The PDK used here is ASAP7 with modified .lib files: the timing, capacitance and power values were changed, while the .lef, .gds and wire RC files are unchanged. All results below are for the modified .lib, and differ from what the original PDK gives.

**src/rtl/program_loader.sv**
```systemverilog
// Byte-stream loader: parses SYNC/address/count/data/checksum frames from a UART and
// writes 32-bit words into the CPU program memory, releasing the CPU on a good checksum.
module program_loader #(
  parameter int         DATA_SIZE      = 32,
  parameter int         ADRS_WIDTH     = 11,
  parameter logic [7:0] SYNC_BYTE      = 8'hA5,
  parameter int         TIMEOUT_CYCLES = 1_000_000
) (
  input  logic                  sys_clk,
  input  logic                  resetn,
  input  logic [7:0]            rx_data,
  input  logic                  rx_valid,
  output logic [DATA_SIZE-1:0]  w_instruction,
  output logic [ADRS_WIDTH-1:0] w_adrs,
  output logic                  w_enable,
  output logic                  cpu_en,
  output logic                  busy,
  output logic                  error,
  output logic [2:0]            dbg_state
);

  // Handshake: rx_valid is a one-cycle strobe with no backpressure; every strobed byte
  // is consumed in the cycle it is presented. w_enable is a one-cycle write strobe and
  // w_adrs/w_instruction are only meaningful (and otherwise hold) around it.

  typedef enum logic [2:0] {
    S_IDLE    = 3'd0,
    S_ADDR_HI = 3'd1,
    S_ADDR_LO = 3'd2,
    S_CNT_HI  = 3'd3,
    S_CNT_LO  = 3'd4,
    S_DATA    = 3'd5,
    S_CHK     = 3'd6
  } state_t;

  localparam int            TW     = $clog2(TIMEOUT_CYCLES + 1);
  localparam logic [TW-1:0] T_LAST = TW'(TIMEOUT_CYCLES - 1);

  state_t                state_q, state_n;
  logic [7:0]            chk_q, chk_n;
  logic [TW-1:0]         tcnt_q, tcnt_n;
  logic [ADRS_WIDTH-1:0] addr_q, addr_n;
  logic [7:0]            hi_q, hi_n;
  logic [15:0]           words_q, words_n;
  logic [1:0]            bidx_q, bidx_n;
  logic [23:0]           shift_q, shift_n;
  logic [DATA_SIZE-1:0]  winst_n;
  logic [ADRS_WIDTH-1:0] wadrs_n;
  logic                  wen_n, cpu_en_n, error_n;
  logic [15:0]           pair16;

  always_ff @(posedge sys_clk or negedge resetn) begin
    if (!resetn) begin
      state_q       <= S_IDLE;
      chk_q         <= '0;
      tcnt_q        <= '0;
      addr_q        <= '0;
      hi_q          <= '0;
      words_q       <= '0;
      bidx_q        <= '0;
      shift_q       <= '0;
      w_instruction <= '0;
      w_adrs        <= '0;
      w_enable      <= 1'b0;
      cpu_en        <= 1'b0;
      error         <= 1'b0;
    end else begin
      state_q       <= state_n;
      chk_q         <= chk_n;
      tcnt_q        <= tcnt_n;
      addr_q        <= addr_n;
      hi_q          <= hi_n;
      words_q       <= words_n;
      bidx_q        <= bidx_n;
      shift_q       <= shift_n;
      w_instruction <= winst_n;
      w_adrs        <= wadrs_n;
      w_enable      <= wen_n;
      cpu_en        <= cpu_en_n;
      error         <= error_n;
    end
  end

  always_comb begin
    state_n  = state_q;
    chk_n    = chk_q;
    tcnt_n   = tcnt_q;
    addr_n   = addr_q;
    hi_n     = hi_q;
    words_n  = words_q;
    bidx_n   = bidx_q;
    shift_n  = shift_q;
    winst_n  = w_instruction;
    wadrs_n  = w_adrs;
    wen_n    = 1'b0;
    cpu_en_n = cpu_en;
    error_n  = error;
    pair16   = {hi_q, rx_data};

    if (state_q == S_IDLE) begin
      tcnt_n = '0;
      if (rx_valid && rx_data == SYNC_BYTE) begin
        state_n  = S_ADDR_HI;
        cpu_en_n = 1'b0;
        error_n  = 1'b0;
        chk_n    = '0;
      end
    end else if (rx_valid) begin
      // An arriving byte always wins over an expiring timeout.
      tcnt_n = '0;
      if (state_q != S_CHK) chk_n = chk_q ^ rx_data;
      case (state_q)
        S_ADDR_HI: begin
          hi_n    = rx_data;
          state_n = S_ADDR_LO;
        end
        S_ADDR_LO: begin
          addr_n  = pair16[ADRS_WIDTH-1:0];
          state_n = S_CNT_HI;
        end
        S_CNT_HI: begin
          hi_n    = rx_data;
          state_n = S_CNT_LO;
        end
        S_CNT_LO: begin
          words_n = pair16;
          bidx_n  = 2'd0;
          state_n = (pair16 == 16'd0) ? S_CHK : S_DATA;
        end
        S_DATA: begin
          bidx_n  = bidx_q + 2'd1;
          shift_n = {shift_q[15:0], rx_data};
          if (bidx_q == 2'd3) begin
            wen_n   = 1'b1;
            winst_n = DATA_SIZE'({shift_q, rx_data});
            wadrs_n = addr_q;
            addr_n  = addr_q + 1'b1;
            words_n = words_q - 16'd1;
            if (words_q == 16'd1) state_n = S_CHK;
          end
        end
        S_CHK: begin
          state_n = S_IDLE;
          if (rx_data == chk_q) begin
            cpu_en_n = 1'b1;
            error_n  = 1'b0;
          end else begin
            error_n  = 1'b1;
          end
        end
        default: state_n = S_IDLE;
      endcase
    end else if (tcnt_q == T_LAST) begin
      state_n = S_IDLE;
      tcnt_n  = '0;
      error_n = 1'b1;
    end else begin
      tcnt_n = tcnt_q + 1'b1;
    end
  end

  assign busy      = (state_q != S_IDLE);
  assign dbg_state = state_q;

endmodule

```
**config.mk**
```make
export PLATFORM = asap7
export DESIGN_NAME = program_loader
export DESIGN_NICKNAME = d
export VERILOG_FILES = /design/src/rtl/program_loader.sv
export SDC_FILE = /design/constraint.sdc
export NUM_CORES = 1
export LEC_CHECK = 0
export ABC_AREA = 1
export BC_NLDM_LIB_FILES = /design/modified/asap7sc7p5t_AO_RVT_FF_nldm_211120.lib /design/modified/asap7sc7p5t_INVBUF_RVT_FF_nldm_220122.lib /design/modified/asap7sc7p5t_OA_RVT_FF_nldm_211120.lib /design/modified/asap7sc7p5t_SIMPLE_RVT_FF_nldm_211120.lib /design/modified/asap7sc7p5t_SEQ_RVT_FF_nldm_220123.lib
export BUFFER_PORTS_ARGS = -buffer_cell BUFx4_ASAP7_75t_R
export CAP_MARGIN = 20
export CORE_ASPECT_RATIO = 0.9
export CORE_MARGIN = 1.2
export CORE_UTILIZATION = 40
export CORNER = BC
export DETAILED_ROUTE_END_ITERATION = 16
export SYNTH_ARGS = -nofsm -noshare
export SYNTH_HDL_FRONTEND = slang
export SYNTH_SLANG_ARGS = --single-unit
```
**constraint.sdc**
```tcl
# times in ps, capacitances in fF
create_clock -name sys_clk -period 240 [get_ports sys_clk]
set_clock_uncertainty 10 [all_clocks]
set_input_delay 72 -clock sys_clk [delete_from_list [all_inputs] [get_ports sys_clk]]
set_output_delay 72 -clock sys_clk [all_outputs]
set_load 1 [all_outputs]
```
**asap7_excerpts/config.mk**
```make
# Excerpt of asap7/config.mk
# A value set with ?= is a default, which the design's own settings replace.
export DONT_USE_CELLS          = *x1p*_ASAP7* *xp*_ASAP7*
export DONT_USE_CELLS          += SDF* ICG*
export IO_PLACER_H             ?= M4
export IO_PLACER_V             ?= M5
export MIN_ROUTING_LAYER       ?= M2
export MIN_CLK_ROUTING_LAYER   ?= M4
export MAX_ROUTING_LAYER       ?= M7
```
**asap7_excerpts/tech.lef**
```lef
# Excerpt of asap7/lef/asap7_tech_1x_201209.lef
LAYER M1
  TYPE ROUTING ;
  DIRECTION VERTICAL ;
  PITCH 0.036 ;
  WIDTH 0.018 ;
END M1
LAYER M2
  TYPE ROUTING ;
  DIRECTION HORIZONTAL ;
  WIDTH 0.018 ;
  PITCH 0.045 0.036 ;
END M2
LAYER M3
  TYPE ROUTING ;
  DIRECTION VERTICAL ;
  PITCH 0.036 ;
  WIDTH 0.018 ;
END M3
LAYER M4
  TYPE ROUTING ;
  DIRECTION HORIZONTAL ;
  PITCH 0.048 ;
  WIDTH 0.024 ;
END M4
LAYER M5
  TYPE ROUTING ;
  DIRECTION VERTICAL ;
  PITCH 0.048 ;
  WIDTH 0.024 ;
END M5
LAYER M6
  TYPE ROUTING ;
  DIRECTION HORIZONTAL ;
  PITCH 0.064 ;
  WIDTH 0.032 ;
END M6
LAYER M7
  TYPE ROUTING ;
  DIRECTION VERTICAL ;
  PITCH 0.064 ;
  WIDTH 0.032 ;
  TYPE ROUTING ;
  DIRECTION VERTICAL ;
END M7
# Excerpt of asap7/lef/asap7sc7p5t_28_R_1x_220121a.lef
SITE asap7sc7p5t
  CLASS CORE ;
  SIZE 0.054 BY 0.270 ;
END asap7sc7p5t
```
**asap7_excerpts/setRC.tcl**
```tcl
# Excerpt of asap7/setRC.tcl
# Resistance in kohm and capacitance in fF, per um of wire. Final timing uses extracted values instead.
set_layer_rc -layer M2 -resistance 4.62311E-02 -capacitance 1.84542E-01
set_layer_rc -layer M3 -resistance 3.63251E-02 -capacitance 1.53955E-01
set_layer_rc -layer M4 -resistance 2.03083E-02 -capacitance 1.89434E-01
set_layer_rc -layer M5 -resistance 1.93005E-02 -capacitance 1.71593E-01
set_layer_rc -layer M6 -resistance 1.18619E-02 -capacitance 1.76146E-01
set_layer_rc -layer M7 -resistance 1.25311E-02 -capacitance 1.47030E-01
set_wire_rc -signal -resistance 3.23151E-02 -capacitance 1.73323E-01
set_wire_rc -clock -resistance 5.13971E-02 -capacitance 1.44549E-01
```
**asap7_excerpts/modified/cells.lib**
```liberty
/* modified .lib: these are not the original PDK's values */
/* An excerpt, not the whole library; the values are the modified ones that the flow read. Cells:
   for some kinds of gate, the type with the most instances after synthesis of the first run. It
   also covers part of the worst setup path after layout of the first run. Some of that path's arcs
   have their delay table, with only the index points near the path's slews and loads. The other
   tables are samples, cut to their first index points. All files have the units and conditions of
   the first. Everything else is left out. */
/* /design/modified/asap7sc7p5t_AO_RVT_FF_nldm_211120.lib (modified) */
library (asap7sc7p5t_AO_RVT_FF_nldm_211120) {
  delay_model : table_lookup;
  capacitive_load_unit (1,ff);
  leakage_power_unit : "1pW";
  time_unit : "1ps";
  voltage_unit : "1V";
  nom_voltage : 0.77;
  lu_table_template (delay_template_7x7_x1) {
    variable_1 : input_net_transition;
    variable_2 : total_output_net_capacitance;
  }
  power_lut_template (power_template_7x7_x1) {
    variable_1 : input_transition_time;
    variable_2 : total_output_net_capacitance;
  }
  cell (AO21x1_ASAP7_75t_R) {
    area : 0.08748;
    leakage_power () {
      value : 145.987;
    }
    pin (Y) {
      direction : output;
      function : "(A1 * A2) + (B)";
      timing () {
        related_pin : "A1";
        timing_sense : positive_unate;
        timing_type : combinational;
        cell_rise (delay_template_7x7_x1) {
          index_1 ("5, 10");
          index_2 ("0.72, 1.44, 2.88");
          values ( \
            "15.9972, 18.9483, 24.2342", \
            "17.1362, 20.0922, 25.3711" \
          );
        }
      }
      internal_power () {
        related_pin : "B";
        when : "(!A1 * !A2)";
        rise_power (power_template_7x7_x1) {
          index_1 ("5, 10, 20");
          index_2 ("0.72, 1.44, 2.88");
          values ( \
            "0.090931, 0.0952088, 0.0989186", \
            "0.0865649, 0.0900849, 0.0939247", \
            "0.0840084, 0.0871992, 0.0912544" \
          );
        }
      }
    }
    pin (A1) {
      direction : input;
      capacitance : 0.446406;
    }
    pin (A2) {
      direction : input;
      capacitance : 0.456605;
    }
    pin (B) {
      direction : input;
      capacitance : 0.456813;
    }
  }
}
/* /design/modified/asap7sc7p5t_INVBUF_RVT_FF_nldm_220122.lib (modified) */
library (asap7sc7p5t_INVBUF_RVT_FF_nldm_211120) {
  lu_table_template (delay_template_7x7_x1) {
    variable_1 : input_net_transition;
    variable_2 : total_output_net_capacitance;
  }
  cell (BUFx2_ASAP7_75t_R) {
    area : 0.0729;
    leakage_power () {
      value : 102.635;
    }
    pin (Y) {
      direction : output;
      function : "A";
    }
    pin (A) {
      direction : input;
      capacitance : 0.530879;
    }
  }
  cell (BUFx3_ASAP7_75t_R) {
    area : 0.08748;
    pin (Y) {
      direction : output;
      function : "A";
      timing () {
        related_pin : "A";
        timing_sense : positive_unate;
        timing_type : combinational;
        cell_rise (delay_template_7x7_x1) {
          index_1 ("10, 20, 40, 80");
          index_2 ("1.44, 2.88, 5.76, 11.52");
          values ( \
            "11.0274, 12.4132, 14.8381, 19.2961", \
            "13.2934, 14.6958, 17.1313, 21.5531", \
            "16.2935, 17.7479, 20.2108, 24.7102", \
            "20.1684, 21.7206, 24.2499, 28.7664" \
          );
        }
      }
    }
    pin (A) {
      direction : input;
      capacitance : 0.638032;
    }
  }
  cell (BUFx4_ASAP7_75t_R) {
    area : 0.10206;
    pin (Y) {
      direction : output;
      function : "A";
      timing () {
        related_pin : "A";
        timing_sense : positive_unate;
        timing_type : combinational;
        cell_fall (delay_template_7x7_x1) {
          index_1 ("5, 10, 20");
          index_2 ("2.88, 5.76");
          values ( \
            "15.9157, 18.0704", \
            "17.1804, 19.3746", \
            "20.0942, 22.2755" \
          );
        }
      }
    }
    pin (A) {
      direction : input;
      capacitance : 0.535409;
    }
  }
  cell (INVx1_ASAP7_75t_R) {
    area : 0.04374;
    leakage_power () {
      value : 63.9278;
    }
    pin (Y) {
      direction : output;
      function : "!A";
    }
    pin (A) {
      direction : input;
      capacitance : 0.526461;
    }
  }
  cell (INVx3_ASAP7_75t_R) {
    area : 0.0729;
    pin (Y) {
      direction : output;
      function : "!A";
      timing () {
        related_pin : "A";
        timing_sense : negative_unate;
        timing_type : combinational;
        cell_fall (delay_template_7x7_x1) {
          index_1 ("5, 10");
          index_2 ("2.88, 5.76");
          values ( \
            "4.53849, 6.52338", \
            "5.69672, 7.91907" \
          );
        }
      }
    }
    pin (A) {
      direction : input;
      capacitance : 1.50878;
    }
  }
}
/* /design/modified/asap7sc7p5t_OA_RVT_FF_nldm_211120.lib (modified) */
library (asap7sc7p5t_OA_RVT_FF_nldm_211120) {
  lu_table_template (delay_template_7x7_x1) {
    variable_1 : input_net_transition;
    variable_2 : total_output_net_capacitance;
  }
  cell (OAI21x1_ASAP7_75t_R) {
    area : 0.11664;
    leakage_power () {
      value : 153.845;
    }
    pin (Y) {
      direction : output;
      function : "(!A1 * !A2) + (!B)";
      timing () {
        related_pin : "A1";
        timing_sense : negative_unate;
        timing_type : combinational;
        cell_rise (delay_template_7x7_x1) {
          index_1 ("5, 10, 20");
          index_2 ("0.72, 1.44");
          values ( \
            "7.6241, 9.54004", \
            "9.12952, 11.0154", \
            "11.6419, 13.9745" \
          );
        }
      }
    }
    pin (A1) {
      direction : input;
      capacitance : 0.867447;
    }
    pin (A2) {
      direction : input;
      capacitance : 0.755244;
    }
    pin (B) {
      direction : input;
      capacitance : 0.965223;
    }
  }
}
/* /design/modified/asap7sc7p5t_SIMPLE_RVT_FF_nldm_211120.lib (modified) */
library (asap7sc7p5t_SIMPLE_RVT_FF_nldm_250407) {
  lu_table_template (delay_template_7x7) {
    variable_1 : input_net_transition;
    variable_2 : total_output_net_capacitance;
  }
  power_lut_template (power_template_7x7) {
    variable_1 : input_transition_time;
    variable_2 : total_output_net_capacitance;
  }
  cell (AND2x2_ASAP7_75t_R) {
    area : 0.08748;
    cell_leakage_power : 224.818;
    leakage_power () {
      value : 224.818;
    }
    pin (Y) {
      direction : output;
      function : "(A * B)";
    }
    pin (A) {
      direction : input;
      capacitance : 0.593803;
    }
    pin (B) {
      direction : input;
      capacitance : 0.605862;
    }
  }
  cell (AND3x4_ASAP7_75t_R) {
    area : 0.20412;
    pin (Y) {
      direction : output;
      function : "(A * B * C)";
      timing () {
        related_pin : "A";
        timing_sense : positive_unate;
        timing_type : combinational;
        cell_rise (delay_template_7x7) {
          index_1 ("5, 10");
          index_2 ("2.88, 5.76, 11.52");
          values ( \
            "15.1252, 17.4871, 21.4082", \
            "16.2209, 18.5818, 22.4986" \
          );
        }
      }
    }
    pin (A) {
      direction : input;
      capacitance : 1.13952;
    }
    pin (B) {
      direction : input;
      capacitance : 1.09275;
    }
    pin (C) {
      direction : input;
      capacitance : 1.13;
    }
  }
  cell (NAND2x1_ASAP7_75t_R) {
    area : 0.08748;
    cell_leakage_power : 100.771;
    leakage_power () {
      value : 100.771;
    }
    pin (Y) {
      direction : output;
      function : "(!A) + (!B)";
      timing () {
        related_pin : "A";
        timing_sense : negative_unate;
        timing_type : combinational;
        cell_rise (delay_template_7x7) {
          index_1 ("5, 10, 20");
          index_2 ("0.72, 1.44");
          values ( \
            "8.14269, 10.2451", \
            "9.86368, 11.9786", \
            "12.909, 15.4254" \
          );
        }
      }
      internal_power () {
        related_pin : "B";
        rise_power (power_template_7x7) {
          index_1 ("5, 10, 20");
          index_2 ("0.72, 1.44");
          values ( \
            "0.155395, 0.169897", \
            "0.14173, 0.154312", \
            "0.136898, 0.144425" \
          );
        }
      }
    }
    pin (A) {
      direction : input;
      capacitance : 0.841604;
    }
    pin (B) {
      direction : input;
      capacitance : 0.842829;
    }
  }
  cell (NOR2x1_ASAP7_75t_R) {
    area : 0.08748;
    cell_leakage_power : 58.2586;
    leakage_power () {
      value : 58.2586;
    }
    pin (Y) {
      direction : output;
      function : "(!A * !B)";
      timing () {
        related_pin : "A";
        timing_sense : negative_unate;
        timing_type : combinational;
        cell_rise (delay_template_7x7) {
          index_1 ("5, 10");
          index_2 ("0.72, 1.44");
          values ( \
            "8.58054, 10.9695", \
            "10.1218, 12.587" \
          );
        }
      }
    }
    pin (A) {
      direction : input;
      capacitance : 0.947813;
    }
    pin (B) {
      direction : input;
      capacitance : 0.960645;
    }
  }
  cell (OR4x1_ASAP7_75t_R) {
    area : 0.10206;
    cell_leakage_power : 105.85;
    leakage_power () {
      value : 105.85;
    }
    pin (Y) {
      direction : output;
      function : "(A) + (B) + (C) + (D)";
      timing () {
        related_pin : "A";
        timing_sense : positive_unate;
        timing_type : combinational;
        cell_rise (delay_template_7x7) {
          index_1 ("5, 10, 20");
          index_2 ("0.72, 1.44");
          values ( \
            "9.46495, 11.4192", \
            "10.8173, 12.7739", \
            "12.6815, 14.6772" \
          );
        }
      }
    }
    pin (A) {
      direction : input;
      capacitance : 0.610945;
    }
    pin (B) {
      direction : input;
      capacitance : 0.57069;
    }
    pin (C) {
      direction : input;
      capacitance : 0.569471;
    }
    pin (D) {
      direction : input;
      capacitance : 0.586312;
    }
  }
  cell (TIEHIx1_ASAP7_75t_R) {
    area : 0.04374;
    cell_leakage_power : 2.01509;
    leakage_power () {
      value : 2.01509;
    }
    pin (H) {
      direction : output;
      function : "1";
    }
  }
  cell (XOR2x2_ASAP7_75t_R) {
    area : 0.16038;
    cell_leakage_power : 329.635;
    leakage_power () {
      value : 329.635;
    }
    pin (Y) {
      direction : output;
      function : "(A * !B) + (!A * B)";
      timing () {
        related_pin : "A";
        timing_sense : non_unate;
        timing_type : combinational;
        cell_rise (delay_template_7x7) {
          index_1 ("5, 10, 20");
          index_2 ("1.44, 2.88");
          values ( \
            "27.461, 30.5343", \
            "29.2053, 32.2836", \
            "32.239, 35.3198" \
          );
        }
      }
    }
    pin (A) {
      direction : input;
      capacitance : 0.776744;
    }
    pin (B) {
      direction : input;
      capacitance : 0.843757;
    }
  }
}
/* /design/modified/asap7sc7p5t_SEQ_RVT_FF_nldm_220123.lib (modified) */
library (asap7sc7p5t_SEQ_RVT_FF_nldm_220123) {
  lu_table_template (delay_template_7x7) {
    variable_1 : input_net_transition;
    variable_2 : total_output_net_capacitance;
  }
  power_lut_template (passive_power_template_7x1) {
    variable_1 : input_transition_time;
  }
  cell (DFFASRHQNx1_ASAP7_75t_R) {
    area : 0.37908;
    leakage_power () {
      value : 371.808;
    }
    pin (QN) {
      direction : output;
      function : "IQN";
      timing () {
        related_pin : "CLK";
        timing_sense : non_unate;
        timing_type : rising_edge;
        cell_rise (delay_template_7x7) {
          index_1 ("5, 10");
          index_2 ("1.44, 2.88");
          values ( \
            "42.4996, 48.6207", \
            "44.1011, 50.2251" \
          );
        }
      }
    }
    pin (CLK) {
      direction : input;
      capacitance : 0.402522;
      internal_power () {
        when : "(!D * !RESETN * !SETN * !QN)";
        rise_power (passive_power_template_7x1) {
          index_1 ("5, 10");
          values ( \
            "0.18732, 0.18461" \
          );
        }
      }
    }
    pin (D) {
      direction : input;
      capacitance : 0.498743;
    }
    pin (RESETN) {
      direction : input;
      capacitance : 0.642327;
    }
    pin (SETN) {
      direction : input;
      capacitance : 0.931568;
    }
    ff (IQN,IQNN) {
      clear : "!SETN";
      clocked_on : "CLK";
      next_state : "!D";
      preset : "!RESETN";
    }
  }
}
```
The following results are with the modified .lib, not the original.
# Cells and area after synthesis of the first run, for the excerpt's cell types
# synth_cells_by_type
lib_cell	count	total_area_um2
DFFASRHQNx1	138	52.313
INVx1	136	5.949
AO21x1	86	7.523
NAND2x1	73	6.386
AND2x2	69	6.036
OAI21x1	42	4.899
NOR2x1	31	2.712
BUFx2	25	1.822
XOR2x2	11	1.764
BUFx3	4	0.350
OR4x1	1	0.102
INVx3	1	0.073
TIEHIx1	1	0.044
types not in the excerpt (22)	161	17.306
total	779	107.280

# Cell delays on the worst setup path of the routed design of the first run
# Loads are pin plus wire capacitance. Wire resistance can move a delay away from a plain table lookup.
# layout_launch
path_type	flip-flop to output port
launch_clk_at_ps	48.3
# layout_path_arcs
lib_cell	arc	edges	input_wire_delay_ps	input_slew_ps	fanout	load_cap_fF	arc_delay_ps
DFFASRHQNx1	CLK->QN	rise->rise	0.0	8.8	2	2.76	49.2
BUFx3	A->Y	rise->rise	0.1	28.2	4	3.58	16.4
AND3x4	A->Y	rise->rise	0.6	9.6	2	2.37	15.7
INVx3	A->Y	rise->fall	0.2	7.8	5	4.59	6.2
BUFx4	A->Y	fall->fall	0.8	9.2	1	1.24	15.7
# layout_capture
arrival_ps	153.2
t_required_ps	158.0
path_slack_ps	4.8

The following results are with the modified .lib, not the original.
==> metrics.txt, run 1 <==
vias in the first global route ~6,300; drt total wl roughly 2100 um; CTS Root Cell BUFx4; Die H ~18 um; Crit-path slowest cell DFFASRHQNx1; Sequential Power Share between 20 and 30%; Initial DRC Count 199; Pre-antenna DRT Iters 4; port bufs 60; Worst-path clk slew about 11 ps; Setup crit start dbg_state[2]; CTS max path bufs 2; CP startpoint kind register; fin crit share a little over nine tenths; CP cell instances BUFx3 -> AND3x4 -> INVx3 -> BUFx4; CP Class reg2out; Initial Util between 40% and 50%; Sw Share 44.1%; largest area contributor in the netlist DFFASRHQNx1; crit path DAT between 150 and 200 ps; Sink Count between 100 and 150; DR WL M4 approximately 180 um; Logic pwr share a little over two fifths; nets@finish 1,000; Power Internal 1.41 mW; Post-DP HPWL 1480 um; Synth Instances just under 800; routed len/inst 1.85 um; hold buffer count at cts 0; total gr overflow 0; CP max FO 5; Die ar. 353 um2; status complete, no violations; number of library cell types mapped by synthesis 35; Synth Cell Area between 100 and 150 um2; Num CTS Buffers 17; synth warn 1; hold crit path type in2async; topmost layer with routed signal wires M5; placed cells around 1,100; DR vias 7,144; M3 Wirelength between 900 and 1000 um; n_diodes 0; top cells by area, synth DFFASRHQNx1 49%, AO21x1 7.0%, NAND2x1 6.0%; fillers 1,383; share of the synthesized area in the top cell type around 49%; Vias/cell 6.41; standard-cell rows 56; P&R area growth vs syn 20.2%; M2 WL just over 900 um; ANT nets after route 0; max_cap viols 0; Max Transition Viols Final 0; CP max stage delay ~50 ps; Setup TNS Final 0 ps; DR DRC count 0; share of layout cells above drive strength 1 around 24%; headroom to the max-slew limit 58.3%; die width between 15 and 20 um; area post-placement around 120 um2; net switching power figure approximately 1.1 mW; post-synthesis average cell area about 0.14 um2; GRT Util Overall around 7.3%; P_leak about 120 nW; CORE AREA 260 um2; Worst Tran Pin Value 134 ps; #FFs+latches synth 138; Power Density 19,500 nW/um2; largest net degree at the start of global routing 70; min Tclk post-route roughly 240 ps; crit path capture type output pin; Hold Violations, Final 0; Worst Path Required 158 ps; r2r startpoint dbg_state[1]; share of the core filled with cells 49.7%; CTS tree built; Peak Freq 4250 MHz; first-pass GRT wire length 3340 um; IO Pins 61; H-tree depth 4; Placer Congestion approximately 0.53; Peak VDD IR about 0.0057 V; Clock power frac between 20% and 30%; insertion delay to the later sink of the worst-skew pair slightly above 50 ps; post-route design area roughly 130 um2; non-filler cells, final between 1,000 and 1,500; sequential area share after synthesis around 49%; Final setup viols 0
==> cells in the mapped netlist <==
master / count
AND2x2: 69
AND2x4: 1
AND3x1: 68
AND3x2: 1
AND4x1: 11
AND5x1: 2
AO21x1: 86
AO21x2: 3
AOI21x1: 9
AOI22x1: 2
BUFx2: 25
BUFx3: 4
BUFx6f: 2
DFFASRHQNx1: 138
INVx1: 136
INVx2: 3
INVx3: 1
INVx4: 1
INVx5: 1
NAND2x1: 73
NAND2x2: 2
NAND3x1: 10
NOR2x1: 31
OA211x2: 1
OA21x2: 23
OA22x2: 1
OA31x2: 1
OAI21x1: 42
OAI22x1: 12
OR2x2: 1
OR3x1: 1
OR4x1: 1
TIEHIx1: 1
XNOR2x2: 5
XOR2x2: 11
==> power groups by stage <==
stage	Combinational [mW]	Clock, mW	Sequential (mW)
after CTS	1.07	0.701	0.753
after global placement	1.04	0	0.768
after detailed placement	1.04	0	0.767
final	1.07	0.692	0.752
after global routing	1.14	0.728	0.767
after floorplan	0.842	0	0.743
==> area by class of cell <==
cell class | instances | area [um2] | share of cell area (%)
Clock buffer | 20 | 4.39 | 3.40
Clock inverter | 12 | 1.79 | 1.39
Inverter | 142 | 6.39 | 4.95
Multi-Input combinational cell | 467 | 46.2 | 35.8
Sequential cell | 138 | 52.3 | 40.6
Tap cell | 112 | 3.27 | 2.53
Tie cell | 138 | 6.04 | 4.68
Timing Repair Buffer | 85 | 8.54 | 6.63
==> repair_timing <==
item                       CTS  global route
gates resized for setup      2             0
setup endpoints to repair    2             1
pin swaps                    0             0
cloned                       0             0
setup buffers                5             2
==> cell families (layout without fill, tap and decap cells) <==
| family | after synthesis | in the layout | share of synthesized area (%) |
|---|---|---|---|
| simple gates | 271 | 271 | 23.2 |
| flops | 138 | 138 | 48.8 |
| xor+xnor | 16 | 16 | 2.39 |
| compound gates | 180 | 180 | 17.4 |
| other cells | 1 | 138 | 0.0408 |
| buf+inv | 173 | 259 | 8.25 |
==> per-stage QoR <==
step,setup WS (ps),power (mW),hold slack [ps]
detailed placement,16.1,1.81,26.4
floorplan,24.8,1.58,25.3
global placement,18.4,1.80,26.9
global route,-0.888,2.64,15.2
CTS,1.59,2.52,16.8
finish,4.78,2.51,17.6
==> final timing paths <==
check                              end  cells past startpoint  slack [ps]
max                               busy                      4           5
min                           chk_q[2]                      1          18
max reg2reg                 addr_q[10]                     10          19
min reg2reg                 words_q[9]                      1          27
max in group asynchronous  shift_q[21]                      2         129
min in group sys_clk        words_q[9]                      1          27
==> routing by layer <==
layer	track usage (%)	up-vias
M1	-	2763
M2	19.6	4024
M3	13.2	315
M4	2.04	42
M5	1.36	0
M6	0	0
M7	0	-
==> state kept, by name, indices dropped and copies added (netlist names), 3 cells and up <==
name           flops
words_q           16
addr_q            11
dbg_state          3
hi_q               8
w_adrs            11
shift_q           24
chk_q              8
tcnt_q            20
w_instruction     32
==> placed cells by master (no fill, tap or decap), types with 2 or more instances in the layout <==
master | Yosys | routed
NAND2x2 | 2 | 2
BUFx4 | 0 | 61
XOR2x2 | 11 | 11
BUFx6f | 2 | 5
INVx2 | 3 | 3
AO21x1 | 86 | 86
DFFASRHQNx1 | 138 | 138
NAND2x1 | 73 | 73
NOR2x1 | 31 | 31
OAI22x1 | 12 | 12
AND4x1 | 11 | 11
OAI21x1 | 42 | 42
AO21x2 | 3 | 3
INVx1 | 136 | 137
OA21x2 | 23 | 23
INVx6 | 0 | 2
AND5x1 | 2 | 2
AND3x1 | 68 | 67
NAND3x1 | 10 | 10
BUFx3 | 4 | 21
AOI22x1 | 2 | 2
INVx3 | 1 | 5
XNOR2x2 | 5 | 5
INVx4 | 1 | 2
AND2x2 | 69 | 69
BUFx24 | 0 | 2
BUFx10 | 0 | 16
CKINVDCx5p33 | 0 | 2
AOI21x1 | 9 | 9
TIEHIx1 | 1 | 138
==> worst max-delay path: cells and delay by family (launching register included) <==
family	cells	cell delay, ps
buffers and inverters	3	38
flip-flops	1	49
AND/OR/NAND/NOR	1	16
Note: power is estimated with default switching activity, not from simulation.
==> inputs of run 2 (changes only) <==
- clock period: 240 -> 227 ps (I/O delays scaled with it)
The following results are with the modified .lib, not the original.
==> metrics.txt, run 2 (synthesis gave the netlist of run 1 again) <==
max_cap viols 0; crit path capture type output pin; registers with the most flip-flops w_instruction (32), shift_q (24), tcnt_q (20); routed len/inst 1.86 um; headroom to the max-slew limit between 70% and 80%; CORE AREA 260 um2; Hold Violations, Final 0; grt peak-use layer M2; Die H 17.9 um; die width 19.7 um; commonest non-fill, non-tap cells in the layout 138 x DFFASRHQNx1, 138 x TIEHIx1, 136 x INVx1; Peak VDD IR slightly below 0.007 V; Peak Freq 4590 MHz; CP max FO 7; Worst-path clk slew 11 ps; ANT nets after route 0; CTS max path bufs 2; drt total wl roughly 2100 um; min Tclk post-route between 200 and 250 ps; nets@finish about 1,000; first-pass GRT wire length between 3000 and 4000 um; GRT Util Overall 7.42%; Initial Util about two fifths; grt M4 use 2.23%; Initial DRC Count 194; Num CTS Buffers 17; R2R Setup Slk 25 ps; DR vias 7,205; area post-placement between 100 and 150 um2; non-filler cells, final ~1,100; status complete, no violations; r2r startpoint tcnt_q[0]; Pwr Total ~2.7 mW; DR DRC count 0; unrepaired setup endpoints after global routing no; flip-flop count of the largest register after layout 32; min setup slack post-route 9.34 ps; insertion delay to the later sink of the worst-skew pair 52 ps; M2 usage 19.2%; share of the core filled with cells 50.2%; post-route design area approximately 130 um2; Min Hold Slack between 10 and 15 ps; H-tree depth 4; CP Class reg2out; Worst Path Required 149 ps; share of layout cells above drive strength 1 24.8%; Largest Register w_instruction; Pre-antenna DRT Iters 4; Worst Tran Pin Value between 80 and 90 ps; Max Transition Viols Final 0; Final setup viols 0; Place WS 11.5 ps; standard-cell rows 56; CTS Root Cell BUFx4; Power Density about 21,000 nW/um2; largest net degree at the start of global routing 47; CTS tree built; hold buffer count at cts 0; Post-DP HPWL 1520 um; P&R area growth vs syn 21.4%; Placer Congestion 0.548; Setup crit start dbg_state[1]; total gr overflow 0; P_leak about 120 nW; vias in the first global route 6,488; placed cells around 1,100; Setup TNS Final 0 ps; IO Pins approximately 60; CP startpoint kind register; M3 Use GR 13.8%; Vias/cell ~6.4; port bufs 60; n_diodes 0; Sink Count 138; hold crit path type in2async; crit path DAT 140 ps; Die ar. between 300 and 400 um2; fin crit share a little over nine tenths
## run 2: final timing paths
check / end / cells past startpoint
max in group asynchronous: shift_q[21] / 2
min in group sys_clk: words_q[6] / 3
worst max-delay path: dbg_state[1] / 3
worst max register to register: tcnt_q[5] / 7
worst min-delay path: chk_q[2] / 1
worst min register to register: cpu_en / 1
## run 2: layer usage
metal  up-vias  routed length, um
M7           -                  0
M6           0                  0
M5           0                 23
M4          38                169
M3         312                977
M2        4078                916
M1        2777                  -
## run 2: what timing repair did
| action | 4_1_cts | 5_1_grt |
|---|---|---|
| resized for setup | 4 | 0 |
| endpoints found under the setup margin | 1 | 1 |
| setup buffers | 5 | 1 |
## run 2: where the power goes
part	switching, mW	leakage, nW	internal [mW]
Clock	0.379	7.24	0.376
Sequential	0.165	29.1	0.623
Combinational	0.651	85.5	0.506
## run 2: worst max-delay path, stage by stage (launching register included)
cell	delay (ps)
DFFASRHQNx1	46
BUFx3	18
INVx2	9
BUFx4	16
## run 2: cell type report
type / count / area, um2
Timing Repair Buffer: 92 / 9.29
Tap cell: 112 / 3.27
Clock buffer: 20 / 4.42
Inverter: 142 / 6.40
Multi-Input combinational cell: 467 / 46.2
Clock inverter: 12 / 2.36
Tie cell: 138 / 6.04
Fill cell: 1361 / 129
Sequential cell: 138 / 52.3
==> inputs of run 3 (changes only) <==
==> constraint.sdc (replaced) <==
# times in ps, capacitances in fF
create_clock -name sys_clk -period 227 [get_ports sys_clk]
set_clock_uncertainty 10 [all_clocks]
set_input_delay 22.7 -clock sys_clk [delete_from_list [all_inputs] [get_ports sys_clk]]
set_output_delay 22.7 -clock sys_clk [all_outputs]
set_load 1 [all_outputs]
The following results are with the modified .lib, not the original.
==> metrics.txt, run 3 (synthesis gave the netlist of run 1 again) <==
status complete, no violations; Bufs and invs on worst path 2; grt M4 use about 1.6%; Num CTS Buffers 17; nets@finish 1,014; CP max FO 28; drt total wl roughly 2100 um; Hold Violations, Final 0; fillers roughly 1,400; Vias/cell between 6 and 7; Placer Congestion 0.564; routed len/inst ~1.9 um; Crit-path slowest cell DFFASRHQNx1; non-filler cells, final ~1,100; M3 Use GR 14.1%; reg2reg end addr_q[8]; CTS max path bufs 2; insertion delay to the later sink of the worst-skew pair between 50 and 60 ps; P&R area growth vs syn 22.1%; R2R Setup Slk about 12 ps; Pre-antenna DRT Iters 4; Max Transition Viols Final 0; M2 WL roughly 940 um; max_cap viols 0; CP cell instances INVx5 -> AND3x1 -> BUFx3 -> NAND2x1 -> AND3x1 -> NAND2x1 -> NAND2x1 -> AND2x2; CP startpoint kind register; r2r startpoint dbg_state[0]; CTS tree built; Die ar. 353 um2; Worst-path clk slew ~10 ps; worst reg2reg path depth 8; crit path DAT between 200 and 250 ps; Most Frequent Cell on Critical Path NAND2x1; Worst setup endpoint addr_q[8]; Place WS approximately 16 ps; IO Pins 61; P_leak about 120 nW; GRT Util Overall ~7.6%; flip-flop count of the largest register after layout 32; Peak Freq approximately 4600 MHz; Worst Path Required 251 ps; die width about 20 um; Power Density 20,100 nW/um2; headroom to the max-slew limit 50.9%; CP max stage delay between 60 and 70 ps; port bufs 60; Final setup viols 0; Die H around 18 um; grt peak-use layer M2; first-pass GRT wire length ~3400 um; Sink Count roughly 140; Initial Util approximately two fifths; unrepaired setup endpoints after global routing no; Setup TNS Final 0 ps; registers with the most flip-flops w_instruction (32), shift_q (24), tcnt_q (20); hold crit path type in2reg; Initial DRC Count 130; Worst Tran Pin Value 157 ps; min Tclk post-route roughly 220 ps; M3 Wirelength just under 1000 um; CORE AREA roughly 260 um2; min setup slack post-route between 10 and 15 ps; Stages on worst setup path 8; vias in the first global route 6,708; cell family with most CP delay simple AND/OR/NAND/NOR gates; commonest non-fill, non-tap cells in the layout 138 x DFFASRHQNx1, 138 x TIEHIx1, 136 x INVx1; DR vias around 7,300; n_diodes 0; H-tree depth 4; Post-DP HPWL approximately 1500 um; Largest Register w_instruction; placed cells about 1,100; ANT nets after route 0; standard-cell rows 56; DR WL M4 approximately 170 um; M2 usage 19.7%; share of layout cells above drive strength 1 25.2%; crit path capture type register; fin crit share between 90 and 100%; largest net degree at the start of global routing 61; total gr overflow 0; CTS Root Cell BUFx4; CP Class reg2reg; DR DRC count 0; Peak VDD IR ~0.006 V; Setup crit start dbg_state[0]; setup bufs post-CTS 0
run 3: cell types whose count changed in the layout (fill, tap and decap cells not counted), sizes merged:
cell,before,now
BUF,112,117
CKINVDC,5,10
INV,149,146
run 3: layout make-up:
cell class	count	area [um2]	share of cell area (%)
inverters	142	6.39	4.88
multi-input cells	467	46.1	35.2
clock buffers	18	3.81	2.91
tie cells	138	6.04	4.61
repair buffers	99	9.43	7.20
clock inverters	14	3.65	2.78
flip-flops and latches	138	52.3	39.9
well taps	112	3.27	2.49
run 3: worst min-delay path by stage:
stage / from / slack (ps) / to / depth (start not counted)
finish: rx_data[5] / 4 / shift_q[5] / 4
global route: rx_data[5] / 1 / shift_q[5] / 4
CTS: rx_data[5] / 0.8 / shift_q[5] / 4
detailed placement: words_q[9] / 27 / words_q[9] / 1
global placement: words_q[9] / 27 / words_q[9] / 1
floorplan: resetn / -5 / addr_q[0] / 0
run 3: per-layer routing:
| layer | vias to the layer above | part of all wire [%] |
|---|---|---|
| M1 | 2791 | - |
| M2 | 4131 | 44 |
| M3 | 320 | 46 |
| M4 | 40 | 7.8 |
| M5 | 0 | 1.6 |
| M6 | 0 | 0 |
| M7 | - | 0 |
run 3: power by group:
part           internal, mW  switching (mW)  leakage, nW
Sequential            0.623           0.176         29.1
Combinational         0.478           0.627         84.2
Clock                 0.338           0.396         7.06
run 3: per-stage QoR:
step	power [mW]	util (%)	hold slack [ps]	instance area (um2)
floorplan	1.68	-	-5.05	113
global placement	1.90	46.9	26.6	122
detailed placement	1.91	46.9	26.6	122
CTS	2.66	50.4	0.815	131
global route	2.77	50.4	1.02	131
finish	2.64	50.4	3.51	131
run 3: tightest hold or removal path: stages:
cell and delay [ps]:
BUFx2 9, BUFx4 18, AND3x1 10, AO21x1 15
run 3: repair_timing:
| action | CTS | global route |
|---|---|---|
| resized for setup | 0 | 0 |
| hold buffers | 23 | 0 |
| hold endpoints to repair | 125 | 0 |
